## src/rtl/if_stage_pipe.sv

```systemverilog
// IF stage: PC register and IF/ID pipeline register, driven by the stall vector,
// with branch redirects held pending across PC stalls. Optional macro STALL_PERF_CNT_EN.
//
// state | meaning
// IDLE  | in/just out of reset, ROM disabled, PC parked at RESET_PC
// BOOT  | one cycle with ROM enabled at RESET_PC, PC not yet advancing
// RUN   | normal fetch, stall and redirect handling
module if_stage_pipe #(
  parameter logic [31:0] RESET_PC = 32'h0000_0000,
  parameter logic [31:0] NOP_INST = 32'h0000_0000
) (
  input  logic        clk,
  input  logic        rst,
  input  logic [5:0]  stall,
  input  logic        branch_flag_i,
  input  logic [31:0] branch_target_i,
  input  logic [31:0] inst_i,
  output logic [31:0] pc_o,
  output logic        ce_o,
  output logic [31:0] id_pc_o,
  output logic [31:0] id_inst_o,
  output logic        id_valid_o
`ifdef STALL_PERF_CNT_EN
  ,
  output logic [31:0] stall_cycles_o,
  output logic        redirect_lost_o
`endif
);

  typedef enum logic [1:0] {IDLE, BOOT, RUN} state_t;

  state_t      state_q, state_d;
  logic        ce_q, ce_d;
  logic [31:0] pc_q, pc_d;
  logic        pend_v_q, pend_v_d;
  logic [31:0] pend_addr_q, pend_addr_d;
  logic [31:0] id_pc_q, id_pc_d;
  logic [31:0] id_inst_q, id_inst_d;
  logic        id_valid_q, id_valid_d;
`ifdef STALL_PERF_CNT_EN
  logic [31:0] stall_cnt_q, stall_cnt_d;
  logic        lost_q, lost_d;
`endif

  // Upper stall bits belong to later stages.
  logic unused_stall;
  assign unused_stall = ^stall[5:3];

  always_comb begin
    state_d     = state_q;
    ce_d        = ce_q;
    pc_d        = pc_q;
    pend_v_d    = pend_v_q;
    pend_addr_d = pend_addr_q;
    id_pc_d     = id_pc_q;
    id_inst_d   = id_inst_q;
    id_valid_d  = id_valid_q;
`ifdef STALL_PERF_CNT_EN
    stall_cnt_d = stall_cnt_q;
    lost_d      = lost_q;
`endif
    case (state_q)
      IDLE: begin
        state_d = BOOT;
        ce_d    = 1'b1;
        pc_d    = RESET_PC;
      end
      BOOT: state_d = RUN;
      RUN: begin
        // A live branch outranks a pending one; pending redirects wait out the stall.
        if (stall[0]) begin
          if (branch_flag_i) begin
            pend_v_d    = 1'b1;
            pend_addr_d = branch_target_i;
          end
        end else if (branch_flag_i) begin
          pc_d     = branch_target_i;
          pend_v_d = 1'b0;
        end else if (pend_v_q) begin
          pc_d     = pend_addr_q;
          pend_v_d = 1'b0;
        end else begin
          pc_d = pc_q + 32'd4;
        end

        if (!stall[1]) begin
          id_pc_d    = pc_q;
          id_inst_d  = inst_i;
          id_valid_d = 1'b1;
        end else if (!stall[2]) begin
          id_pc_d    = 32'h0;
          id_inst_d  = NOP_INST;
          id_valid_d = 1'b0;
        end
`ifdef STALL_PERF_CNT_EN
        if (stall[0] && (stall_cnt_q != 32'hFFFF_FFFF)) stall_cnt_d = stall_cnt_q + 32'd1;
        if (stall[0] && branch_flag_i && pend_v_q) lost_d = 1'b1;
`endif
      end
      default: state_d = IDLE;
    endcase
  end

  always_ff @(posedge clk or negedge rst) begin
    if (!rst) begin
      state_q     <= IDLE;
      ce_q        <= 1'b0;
      pc_q        <= RESET_PC;
      pend_v_q    <= 1'b0;
      pend_addr_q <= 32'h0;
      id_pc_q     <= 32'h0;
      id_inst_q   <= NOP_INST;
      id_valid_q  <= 1'b0;
`ifdef STALL_PERF_CNT_EN
      stall_cnt_q <= 32'h0;
      lost_q      <= 1'b0;
`endif
    end else begin
      state_q     <= state_d;
      ce_q        <= ce_d;
      pc_q        <= pc_d;
      pend_v_q    <= pend_v_d;
      pend_addr_q <= pend_addr_d;
      id_pc_q     <= id_pc_d;
      id_inst_q   <= id_inst_d;
      id_valid_q  <= id_valid_d;
`ifdef STALL_PERF_CNT_EN
      stall_cnt_q <= stall_cnt_d;
      lost_q      <= lost_d;
`endif
    end
  end

  assign pc_o       = pc_q;
  assign ce_o       = ce_q;
  assign id_pc_o    = id_pc_q;
  assign id_inst_o  = id_inst_q;
  assign id_valid_o = id_valid_q;
`ifdef STALL_PERF_CNT_EN
  assign stall_cycles_o  = stall_cnt_q;
  assign redirect_lost_o = lost_q;
`endif

endmodule

```

## config.mk

```make
export PLATFORM = ihp-sg13g2
export DESIGN_NAME = if_stage_pipe
export DESIGN_NICKNAME = d
export VERILOG_FILES = /design/src/rtl/if_stage_pipe.sv
export SDC_FILE = /design/constraint.sdc
export NUM_CORES = 1
export LEC_CHECK = 0
export ABC_AREA = 1
export BUFFER_PORTS_ARGS = -buffer_cell sg13g2_buf_2
export CORE_UTILIZATION = 40
export DETAILED_ROUTE_END_ITERATION = 12
export PLACE_DENSITY = 0.62
export SYNTH_ARGS = -nofsm -noshare
export SYNTH_HDL_FRONTEND = slang
export SYNTH_SLANG_ARGS = --single-unit
```

## constraint.sdc

```tcl
create_clock -name clk -period 6.9 [get_ports clk]
set_clock_uncertainty 0.1 [all_clocks]
set_input_delay 0.345 -clock clk [delete_from_list [all_inputs] [get_ports clk]]
set_output_delay 0.345 -clock clk [all_outputs]
set_load 0.1 [all_outputs]
```

# [Word-level counts from Yosys, hierarchy flattened]
# Cells that the tools add are included.
[totals] reg_bits=133 word_cells=32
[op_classes] n_addsub=1 n_eq_ne=5 mux=12 reduce_logical=6
[ops] cell="$mux 32" count=6
[ops] cell="$pmux 32 s2" count=1
[ops] cell="$add 32x3->32 const B" count=1
[ops] cell="$pmux 2 s3" count=1
[ops] cell="$reduce_and 2->1" count=3
[ops] cell="$mux 1" count=4
[ops] cell="$ne 2x2->1 const B" count=2
[ops] cell="$reduce_and 3->1" count=1
[ops] cell="$eq 2x1->1 const B" count=1
[ops] cell="$eq 2x2->1 const B" count=1
[ops] cell="$logic_not 2->1" count=1
[ops] cell="$ne 2x1->1 const B" count=1
[ops] cell="$reduce_bool 2->1" count=1

# [Logic depth before layout (Yosys ltp)]
# Gate-level depths: netlist (run 1).
[logic_depth] ltp_word=5 mapped_depth=17 depth_no_buf=17

# [Worst setup path before layout (run 1)]
# No wires, ideal clock.
[synth_path] kind="flip-flop to flip-flop" from="register pc_q[2] (netlist: pc_o[2])" to="register pc_q[31] (netlist: pc_o[31])" setup_ns=0.120 arrival_ns=2.651 t_required_ns=6.680 slack_ns=4.029 stages_incl_launch_ff=17 cell_sequence="dfrbpq_1 nand3_1 nor3_2 nand4_1 nor3_2 nand4_1 nor3_2 nand4_1 nor3_2 nand4_1 nor3_2 nand3_1 nand2_1 nand3_1 nand2_1 nand2_2 nand2_2"
[synth_via] elab_chain_len=5
[synth_rtl] element="start: declaration" line_no="34" source="logic [31:0] pc_q, pc_d;"
[synth_rtl] element="start signal: assignment" line_no="121" source="pc_q <= pc_d;"
[synth_rtl] element="$add 32x3->32" line_no="83" source="pc_d = pc_q + 32'd4;"
[synth_rtl] element="$mux 32" line_no="79" source="end else if (pend_v_q) begin"
[synth_rtl] element="$mux 32" line_no="76" source="end else if (branch_flag_i) begin"
[synth_rtl] element="$mux 32" line_no="71" source="if (stall[0]) begin"
[synth_rtl] element="$pmux 32 s2" line_no="62" source="case (state_q)"
# Every way passes these cells. The select of a mux whose other input is x is not followed.
# A chain may end at the register's enable or synchronous reset.

# [Final worst setup path (run 1)]
[layout_path] from="register pc_q[2] (netlist: pc_o[2])" to="register pc_q[29] (netlist: pc_o[29])"
# The elaborated chain is that of the path after synthesis.

==> reports/metrics.yaml, run 1 <==
grt:
  track_usage_pct: 8.157
  antenna_found_initial: 0
  grt_max_degree: 17
  grt_pass1_vias: 5491
  grt_pass1_wl_mm: 37.38
  grt_overflow_total: 0
clock_network:
  cts_hold_buf: 0
  cts.sinks: 133
  ctsResizeCount: 0
  cts_buffers: 49
  tritoncts: "done"
  clkTransAtPathRegs_ns: 0.03
  cts_htree_levels: 5
  cts_root_buf: "buf_8"
  clk_latency_ns: 0.37
  ctsLongestPathBuffers: 3
  post-cts-setup-buffers: 0
timing:
  min_period_ns: 3.156
  slew-limit-headroom_pct: 85.08
  worst_pin_slew_ns: 0.3740
  setup_tns_ns: 0
  rsz0062_at_grt: "false"
  setup_viol: 0
  finalCritPeriodShare_pct: 45.74
  finalHoldViolCount: 0
  fmax_mhz: 316.8
  drv_slew: 0
  drv_fanout: 1
status:
  status: "complete, but fails checks"
  violations: "fanout limit"
die:
  start_util_pct: 40.62
  ios: 171
  die-area_um2: 39840
  tapCellCount: 0
  chipHeight_um: 199.6
  core_um2: 26680
  rows: 43
  die_w_um: 199.6
finish:
  stdcell_count: 867
  nets: 937
  diodes: 0
  areaGrowthSynthToFinish_pct: 30.32
  fin_util_pct: 52.93
  fill_cells: 1489
  final_cell_area_um2: 14120
  drive_above_1_share_pct: 26.41
synth:
  ys_types: 26
  yosys.area.top_type_share_pct: 60.13
  synth-main-ff-cell: "dfrbpq_1"
  synth_top_cell_by_area: "dfrbpq_1"
  synth_nets: 686
  yosysMostFrequentCell: "dfrbpq_1"
  ys.warnings.count: 1
  syn_area_um2: 10840
  ys_seq_area_share_pct: 60.13
  ys_top_cells_by_area: "dfrbpq_1, o21ai_1, nand2_1"
  ys_ff_latch: 133
  netlist_top_cells_count: "dfrbpq_1, nand2_1, o21ai_1"
  synth.avg_cell_area_um2: 17.68
  netlist_instances: 613
placed_design:
  place_hpwl_mm: 19.22
  post_dp_cell_area_um2: 12580
  gp_congestion: 0.5193
  dpl.cell_count: 812
  io_buffers: 167
worst_setup_path:
  cp_data_arrival_time_ns: 3.30
  start_kind: "flip-flop"
  cp.required_ns: 7.05
  crit_type: "reg2reg"
  reg2reg_from: "pc_o[2]"
  cp_num_buf_inv: 0
  worstSetupStartpoint: "pc_o[2]"
  timing.critical_path.mode_cell: "nor3_2"
  crit_slowest_cell: "nand4_1"
  critPathMaxStageDelay_ns: 0.31
  cp_cell_sequence: "nand3_1, nor3_2, nand4_1, nor3_2, nand4_1, nor3_2, nand4_1, nor3_2, nand4_1, nor3_2, nand3_1, nand2_1, nand2_2, a21oi_2, nand2b_1"
  path_delay_family: "simple AND/OR/NAND/NOR gates"
  crit_fanout: 6
  critPathCaptureType: "flip-flop"
flow_run:
  drv_cap: 0
detailed_routing:
  metal4_length_um: 324
  drc: 0
  drtAntennaViolNets: 0
  viasPerCell: 5.884
  metal3_length_mm: 11.93
  wl_per_cell_um: 28.45
  dr.pass1.iters: 4
  routed_wl_mm: 24.67
  routedLengthmetal2_mm: 12.40
  first_iter_violations: 237
  dr_total_vias: 5101
hold_path:
  worstHoldStart: "inst_i[25]"
  hold_path_class: "in2reg"
power_and_ir_drop:
  vdd_drop_max_uv: 2005
  power.density_nw_per_um2: 178.9
  p_leak_uw: 0.8831
## routing by layer
metal	global-route usage, %	vias to the layer above	share of wire (%)
Metal3	14.07	58	48
Metal2	19.00	2372	50
Metal4	0	2	1.3
Metal1	-	2669	-
Metal5	0	-	0.036
## final timing paths
| path | to | slack (ns) | depth (start not counted) |
|---|---|---|---|
| min | id_inst_o[25] | 0.05 | 3 |
| max in group asynchronous | pc_o[3] | 5.57 | 5 |
| max | pc_o[29] | 3.74 | 15 |
| min in group asynchronous | id_pc_o[10] | 0.12 | 1 |
| max reg2reg | pc_o[29] | 3.74 | 15 |
| min reg2reg | id_pc_o[12] | 0.18 | 2 |
## kinds of logic after synthesis
| family | Yosys count | synth area share [%] |
|---|---|---|
| XOR/XNOR | 1 | 0.1340 |
| AO/OA/AOI/OAI | 155 | 14.42 |
| buffers and inverters | 111 | 6.195 |
| AND/OR/NAND/NOR | 181 | 13.76 |
| flip-flops | 133 | 60.13 |
| multiplexers | 32 | 5.358 |
## registers in the layout (all words and copies together), names as in the netlist
signal	cells
id_inst_o	32
ce_o	1
id_pc_o	32
state_q	2
id_valid_o	1
pend_addr_q	32
pend_v_q	1
pc_o	32
## metrics by stage
step	setup WS, ns	hold slack [ns]	power (uW)
2_1_floorplan	4.029	0.1694	1457
3_3_place_gp	3.836	0.1775	1560
3_5_place_dp	3.776	0.1821	1566
4_1_cts	3.759	0.03067	2539
5_1_grt	3.415	0.004015	2602
6_report	3.744	0.04879	2527
## placed cells by master (no fill, tap or decap), drive strengths merged
| cell type | netlist | final |
|---|---|---|
| inv | 79 | 84 |
| nor2 | 11 | 11 |
| nand3b | 1 | 1 |
| xor2 | 1 | 1 |
| mux2 | 32 | 32 |
| o21ai | 94 | 94 |
| a21o | 25 | 25 |
| nand2b | 4 | 4 |
| nor3 | 7 | 7 |
| or2 | 1 | 1 |
| a221oi | 1 | 1 |
| dfrbpq | 133 | 133 |
| nand2 | 113 | 113 |
| a22oi | 31 | 31 |
| nand3 | 35 | 35 |
| nor2b | 4 | 4 |
| buf | 32 | 280 |
| dlygate4sd3 | 0 | 1 |
| a21oi | 4 | 4 |
| nand4 | 5 | 5 |
## power by group
part	total, uW	internal (uW)	switching (uW)
clock	969	688	281
sequential	1170	1140	33.0
combinational	385	89.4	295
total	2530	1920	609
## tightest hold or removal path: stages
cell and delay, ns:
buf_2 0.06, inv_1 0.03, o21ai_1 0.05
## final cells by class
class	count	area (um2)	area share [%]
Clock buffer	49	1504	10.65
Clock inverter	5	27.22	0.1927
Inverter	79	430.0	3.045
Multi-Input combinational cell	369	3651	25.85
Sequential cell	133	6516	46.13
Timing Repair Buffer	232	1996	14.13
Note: power is estimated with default switching activity, not from simulation.
==> run 2, diff against run 1 <==
- PLACE_DENSITY: 0.62 -> 0.65
- clock period: 6.9 -> 2.6 ns (I/O delays scaled with it)
==> reports/metrics.yaml, run 2 (synthesis results as in run 1) <==
finish:
  multiInputGateArea_um2: 3654
  nets: 1030
  fill_cells: 1360
  final_common_cell: "buf_2"
  regArea_um2: 6525
  areaGrowthSynthToFinish_pct: 42.89
  final_cell_mix: "buf_2, dfrbpq_1, nand2_1, o21ai_1"
  diodes: 0
  final_cell_area_um2: 15490
  drive_above_1_share_pct: 25.05
timing:
  finalHoldViolCount: 0
  min_period_ns: 2.636
  drv_fanout: 1
  worst_pin_slew_ns: 0.4189
  setup_viol: 4
  rsz0062_at_grt: "true"
  setup_tns_ns: -0.09403
  fmax_mhz: 379.3
  finalWorstSetupSlack_ns: -0.03638
  drv_slew: 0
  fin_hold_ws_ns: 0.03782
  slew-limit-headroom_pct: 83.29
  finalCritPeriodShare_pct: 101.4
hold_path:
  worstHoldStart: "stall[2]"
  hold_path_class: "in2reg"
  worst_hold_path.endpoint: "id_pc_o[29]"
  min_path_cells: 5
worst_setup_path:
  crit_type: "reg2reg"
  crit_fanout: 5
  cp_data_arrival_time_ns: 2.78
  reg2reg_from: "pc_o[2]"
  r2r_cells: 17
  cp_cell_sequence: "nand3_1, nor3_2, nand4_1, nor3_2, nand4_1, nor3_2, nand4_1, nor3_2, nand4_1, buf_4, nor3_2, nand3_1, nand2_1, nand3_1, nand2_1, nand2_2, nand2_2"
  critPathCaptureType: "flip-flop"
  timing.critical_path.mode_cell: "nor3_2"
  cp.required_ns: 2.74
  worstSetupStartpoint: "pc_o[2]"
  start_kind: "flip-flop"
  crit_slowest_cell: "dfrbpq_2"
  worstReg2RegEnd: "pc_o[31]"
  reg2reg_slack_ns: -0.04
  critPathMaxStageDelay_ns: 0.20
detailed_routing:
  drtAntennaViolNets: 0
  dr.pass1.iters: 4
  routed_wl_mm: 27.24
  wl_per_cell_um: 28.31
  first_iter_violations: 253
  dr_total_vias: 5599
  drc: 0
  viasPerCell: 5.820
clock_network:
  cts_buffers: 49
  cts.sinks: 133
  tritoncts: "done"
  clkTransAtPathRegs_ns: 0.02
  clk_latency_ns: 0.38
  cts_htree_levels: 5
  ctsLongestPathBuffers: 3
  cts_root_buf: "buf_8"
placed_design:
  pre_cts_slack_ns: 0.01374
  io_buffers: 167
  post_dp_cell_area_um2: 12620
  place_hpwl_mm: 19.52
  gp_congestion: 0.5127
die:
  start_util_pct: 40.62
  rows: 43
  die_w_um: 199.6
  tapCellCount: 0
  chipHeight_um: 199.6
  ios: 171
  core_um2: 26680
  die-area_um2: 39840
grt:
  antenna_found_initial: 0
  grt_overflow_total: 0
  track_usage_pct: 9.032
  grt_pass1_vias: 5907
  grt_max_degree: 17
  grt_pass1_wl_mm: 41.41
status:
  violations: "fanout limit, setup timing"
  status: "complete, but fails checks"
power_and_ir_drop:
  vdd_drop_max_uv: 4936
  power_uw: 6813
  power.density_nw_per_um2: 440.0
  p_leak_uw: 0.8375
flow_run:
  drv_cap: 0
[run 2: stage by stage]
step | util (%) | instances
global placement | 47.30 | 816
floorplan | - | 613
detailed placement | 47.30 | 816
global route | 58.04 | 962
finish | 58.04 | 962
CTS | 57.50 | 944
[run 2: routing by layer]
metal / wire (um) / up-vias / global-route usage, %
Metal1: - / 2863 / -
Metal2: 13940 / 2619 / 21.66
Metal3: 12670 / 117 / 15.09
Metal4: 619 / 0 / 0
Metal5: 0 / - / 0
[run 2: worst max-delay path, delay by kind of cell (launching register included)]
kind / cells / cell delay (ns)
AND/OR/NAND/NOR: 16 / 2.09
flip-flops: 1 / 0.20
buffers and inverters: 1 / 0.12
[run 2: how the worst max path moves through the flow]
stage / cells after the start / to
after global routing: 17 / pc_o[31]
final: 17 / pc_o[31]
after detailed placement: 15 / pc_o[29]
after global placement: 15 / pc_o[29]
after floorplan: 16 / pc_o[31]
after CTS: 16 / pc_o[31]
[run 2: where the power goes]
part	internal, uW	total [uW]	switching (uW)
logic	299	1100	804
clock network	1840	2590	756
registers	3030	3120	89.0
total	5160	6810	1650
[run 2: cell type report]
cell class              count  area share (%)
inverters                  79           2.789
clock inverters             5          0.1757
flip-flops and latches    133           42.13
clock buffers              51           9.807
multi-input cells         369           23.60
repair buffers            325           21.50
[run 2: repair_timing]
action                                 4_1_cts  5_1_grt
endpoints found under the hold margin       85        0
setup endpoints to repair                    0        7
hold buffers                                72        0
gates resized for setup                      0        2
setup buffers                                0       18
==> run 3, diff against run 2 <==
- BUFFER_PORTS_ARGS: -buffer_cell sg13g2_buf_2 -> -buffer_cell sg13g2_buf_4
==> reports/metrics.yaml, run 3 (synthesis results as in run 1) <==
power_and_ir_drop:
  combPwrFrac_pct: 17.2
  seqPwrFrac_pct: 45.2
  power.density_nw_per_um2: 423.8
  power_uw: 6915
  p_switching_uw: 1662
  vdd_drop_max_uv: 4745
  p_leak_uw: 0.8027
  power.switching_fraction_pct: 24.04
  internal_power_uw: 5252
  pwr-share-clk_pct: 37.6
worst_setup_path:
  r2r_cells: 17
  critPathMaxStageDelay_ns: 0.20
  cp_cell_sequence: "nand3_1, nor3_2, nand4_1, nor3_2, nand4_1, nor3_2, nand4_1, nor3_2, nand4_1, buf_4, nor3_2, nand2_1, nand2_1, nand3_1, nand2_1, nand2_1, o21ai_1"
  crit_type: "reg2reg"
  timing.critical_path.mode_cell: "nor3_2"
  critPathCaptureType: "flip-flop"
  worstSetupStartpoint: "pc_o[2]"
  cp.required_ns: 2.74
  reg2reg_from: "pc_o[2]"
  cp_data_arrival_time_ns: 2.75
  cp_num_buf_inv: 1
  path_delay_family: "simple AND/OR/NAND/NOR gates"
  crit_slowest_cell: "dfrbpq_2"
  cp.depth: 17
  start_kind: "flip-flop"
  crit_fanout: 5
detailed_routing:
  first_iter_violations: 316
  drtAntennaViolNets: 0
  dr.pass1.iters: 4
  viasPerCell: 5.822
  routed_wl_mm: 27.30
  dr_total_vias: 5560
  wl_per_cell_um: 28.59
  drc: 0
timing:
  drv_fanout: 1
  slew-limit-headroom_pct: 85.15
  worst_pin_slew_ns: 0.3723
  min_period_ns: 2.614
  fin_hold_ws_ns: 0.08048
  rsz0062_at_grt: "true"
  fmax_mhz: 382.5
  drv_slew: 0
  finalHoldViolCount: 0
  finalWorstSetupSlack_ns: -0.01414
  setup_viol: 2
  finalCritPeriodShare_pct: 100.5
finish:
  final_cell_mix: "buf_4, dfrbpq_1, nand2_1, o21ai_1, inv_1"
  fill_cells: 1319
  drive_above_1_share_pct: 25.13
  final_common_cell: "buf_4"
  nets: 1023
  diodes: 0
  areaGrowthSynthToFinish_pct: 50.56
grt:
  grt_overflow_total: 0
  grt_pass1_vias: 5861
  grt_max_degree: 17
  antenna_found_initial: 0
  grt_pass1_wl_mm: 41.54
  track_usage_pct: 9.162
clock_network:
  ctsLongestPathBuffers: 3
  cts.sinks: 133
  cts_htree_levels: 5
  clkTransAtPathRegs_ns: 0.03
  cts_buffers: 49
  tritoncts: "done"
  cts_root_buf: "buf_8"
  clk_latency_ns: 0.37
placed_design:
  gp_congestion: 0.5122
  place_hpwl_mm: 20.05
  io_buffers: 167
  pre_cts_slack_ns: -0.1017
die:
  core_um2: 26680
  tapCellCount: 0
  rows: 43
  ios: 171
  start_util_pct: 40.62
  die_w_um: 199.6
  chipHeight_um: 199.6
  die-area_um2: 39840
hold_path:
  worstHoldStart: "stall[2]"
  hold_path_class: "in2reg"
  min_path_cells: 5
status:
  status: "complete, but fails checks"
  violations: "fanout limit, setup timing"
flow_run:
  drv_cap: 0
-- run 3: changes by cell type in the layout (fill, tap and decap cells not counted) --
| cell | change |
|---|---|
| nand2_2 | +1 |
| dlygate4sd3_1 | -3 |
| nand2_1 | -1 |
| buf_2 | -169 |
| buf_4 | +167 |
| buf_1 | -2 |
-- run 3: layout make-up --
| type | count | area, um2 | area share, % |
|---|---|---|---|
| timing repair buffer | 318 | 4157 | 25.48 |
| sequential | 133 | 6525 | 39.99 |
| clock buffer | 51 | 1519 | 9.307 |
| multi-input combinational | 369 | 3658 | 22.42 |
| clock inverter | 5 | 27.22 | 0.1668 |
| inverter | 79 | 431.8 | 2.647 |
-- run 3: what timing repair did --
| item | in CTS | in global routing |
|---|---|---|
| endpoints found under the hold margin | 88 | 0 |
| pin swaps | 4 | 12 |
| setup buffers | 3 | 12 |
| setup endpoints to repair | 5 | 8 |
| resized for setup | 0 | 4 |
| hold buffers | 69 | 0 |
-- run 3: worst register-to-register path, stage by stage, from the launching register on --
cell and delay [ns]:
dfrbpq_2 0.20, nand3_1 0.13, nor3_2 0.15, nand4_1 0.19, nor3_2 0.17, nand4_1 0.19, nor3_2 0.19, nand4_1 0.19
nor3_2 0.15, nand4_1 0.16, buf_4 0.13, nor3_2 0.15, nand2_1 0.13, nand2_1 0.06, nand3_1 0.08, nand2_1 0.05
nand2_1 0.05, o21ai_1 0.04
-- run 3: per-layer routing --
metal	vias to the layer above	wire, um	track usage (%)
Metal5	-	0	0
Metal2	2630	14130	22.11
Metal4	0	496	0.07792
Metal3	81	12670	15.14
Metal1	2849	-	-
-- run 3: power by group through the flow --
stage          clock network, uW  registers, uW  logic [uW]
3_5_place_dp                   0           3140        1120
4_1_cts                     2610           3120        1190
3_3_place_gp                   0           3130        1110
6_report                    2600           3120        1190
2_1_floorplan                  0           3640         227
5_1_grt                     2720           3140        1260
-- run 3: final timing paths --
check,slack (ns),to
min in group asynchronous,0.25,pend_addr_q[15]
worst min register to register,0.19,id_inst_o[25]
worst max register to register,-0.01,pc_o[28]
worst max-delay path,-0.01,pc_o[28]
worst min-delay path,0.08,id_pc_o[27]
max in group asynchronous,1.44,pend_addr_q[2]
-- run 3: stage by stage --
step	instances	utilization, %	setup TNS [ns]	area [um2]
6_report	955	61.15	-0.02386	16320
5_1_grt	955	61.15	-1.378	16320
4_1_cts	943	60.78	0	16220
3_5_place_dp	815	50.66	-0.3788	13520
3_3_place_gp	815	50.66	0	13520
2_1_floorplan	613	-	-0.2809	10850
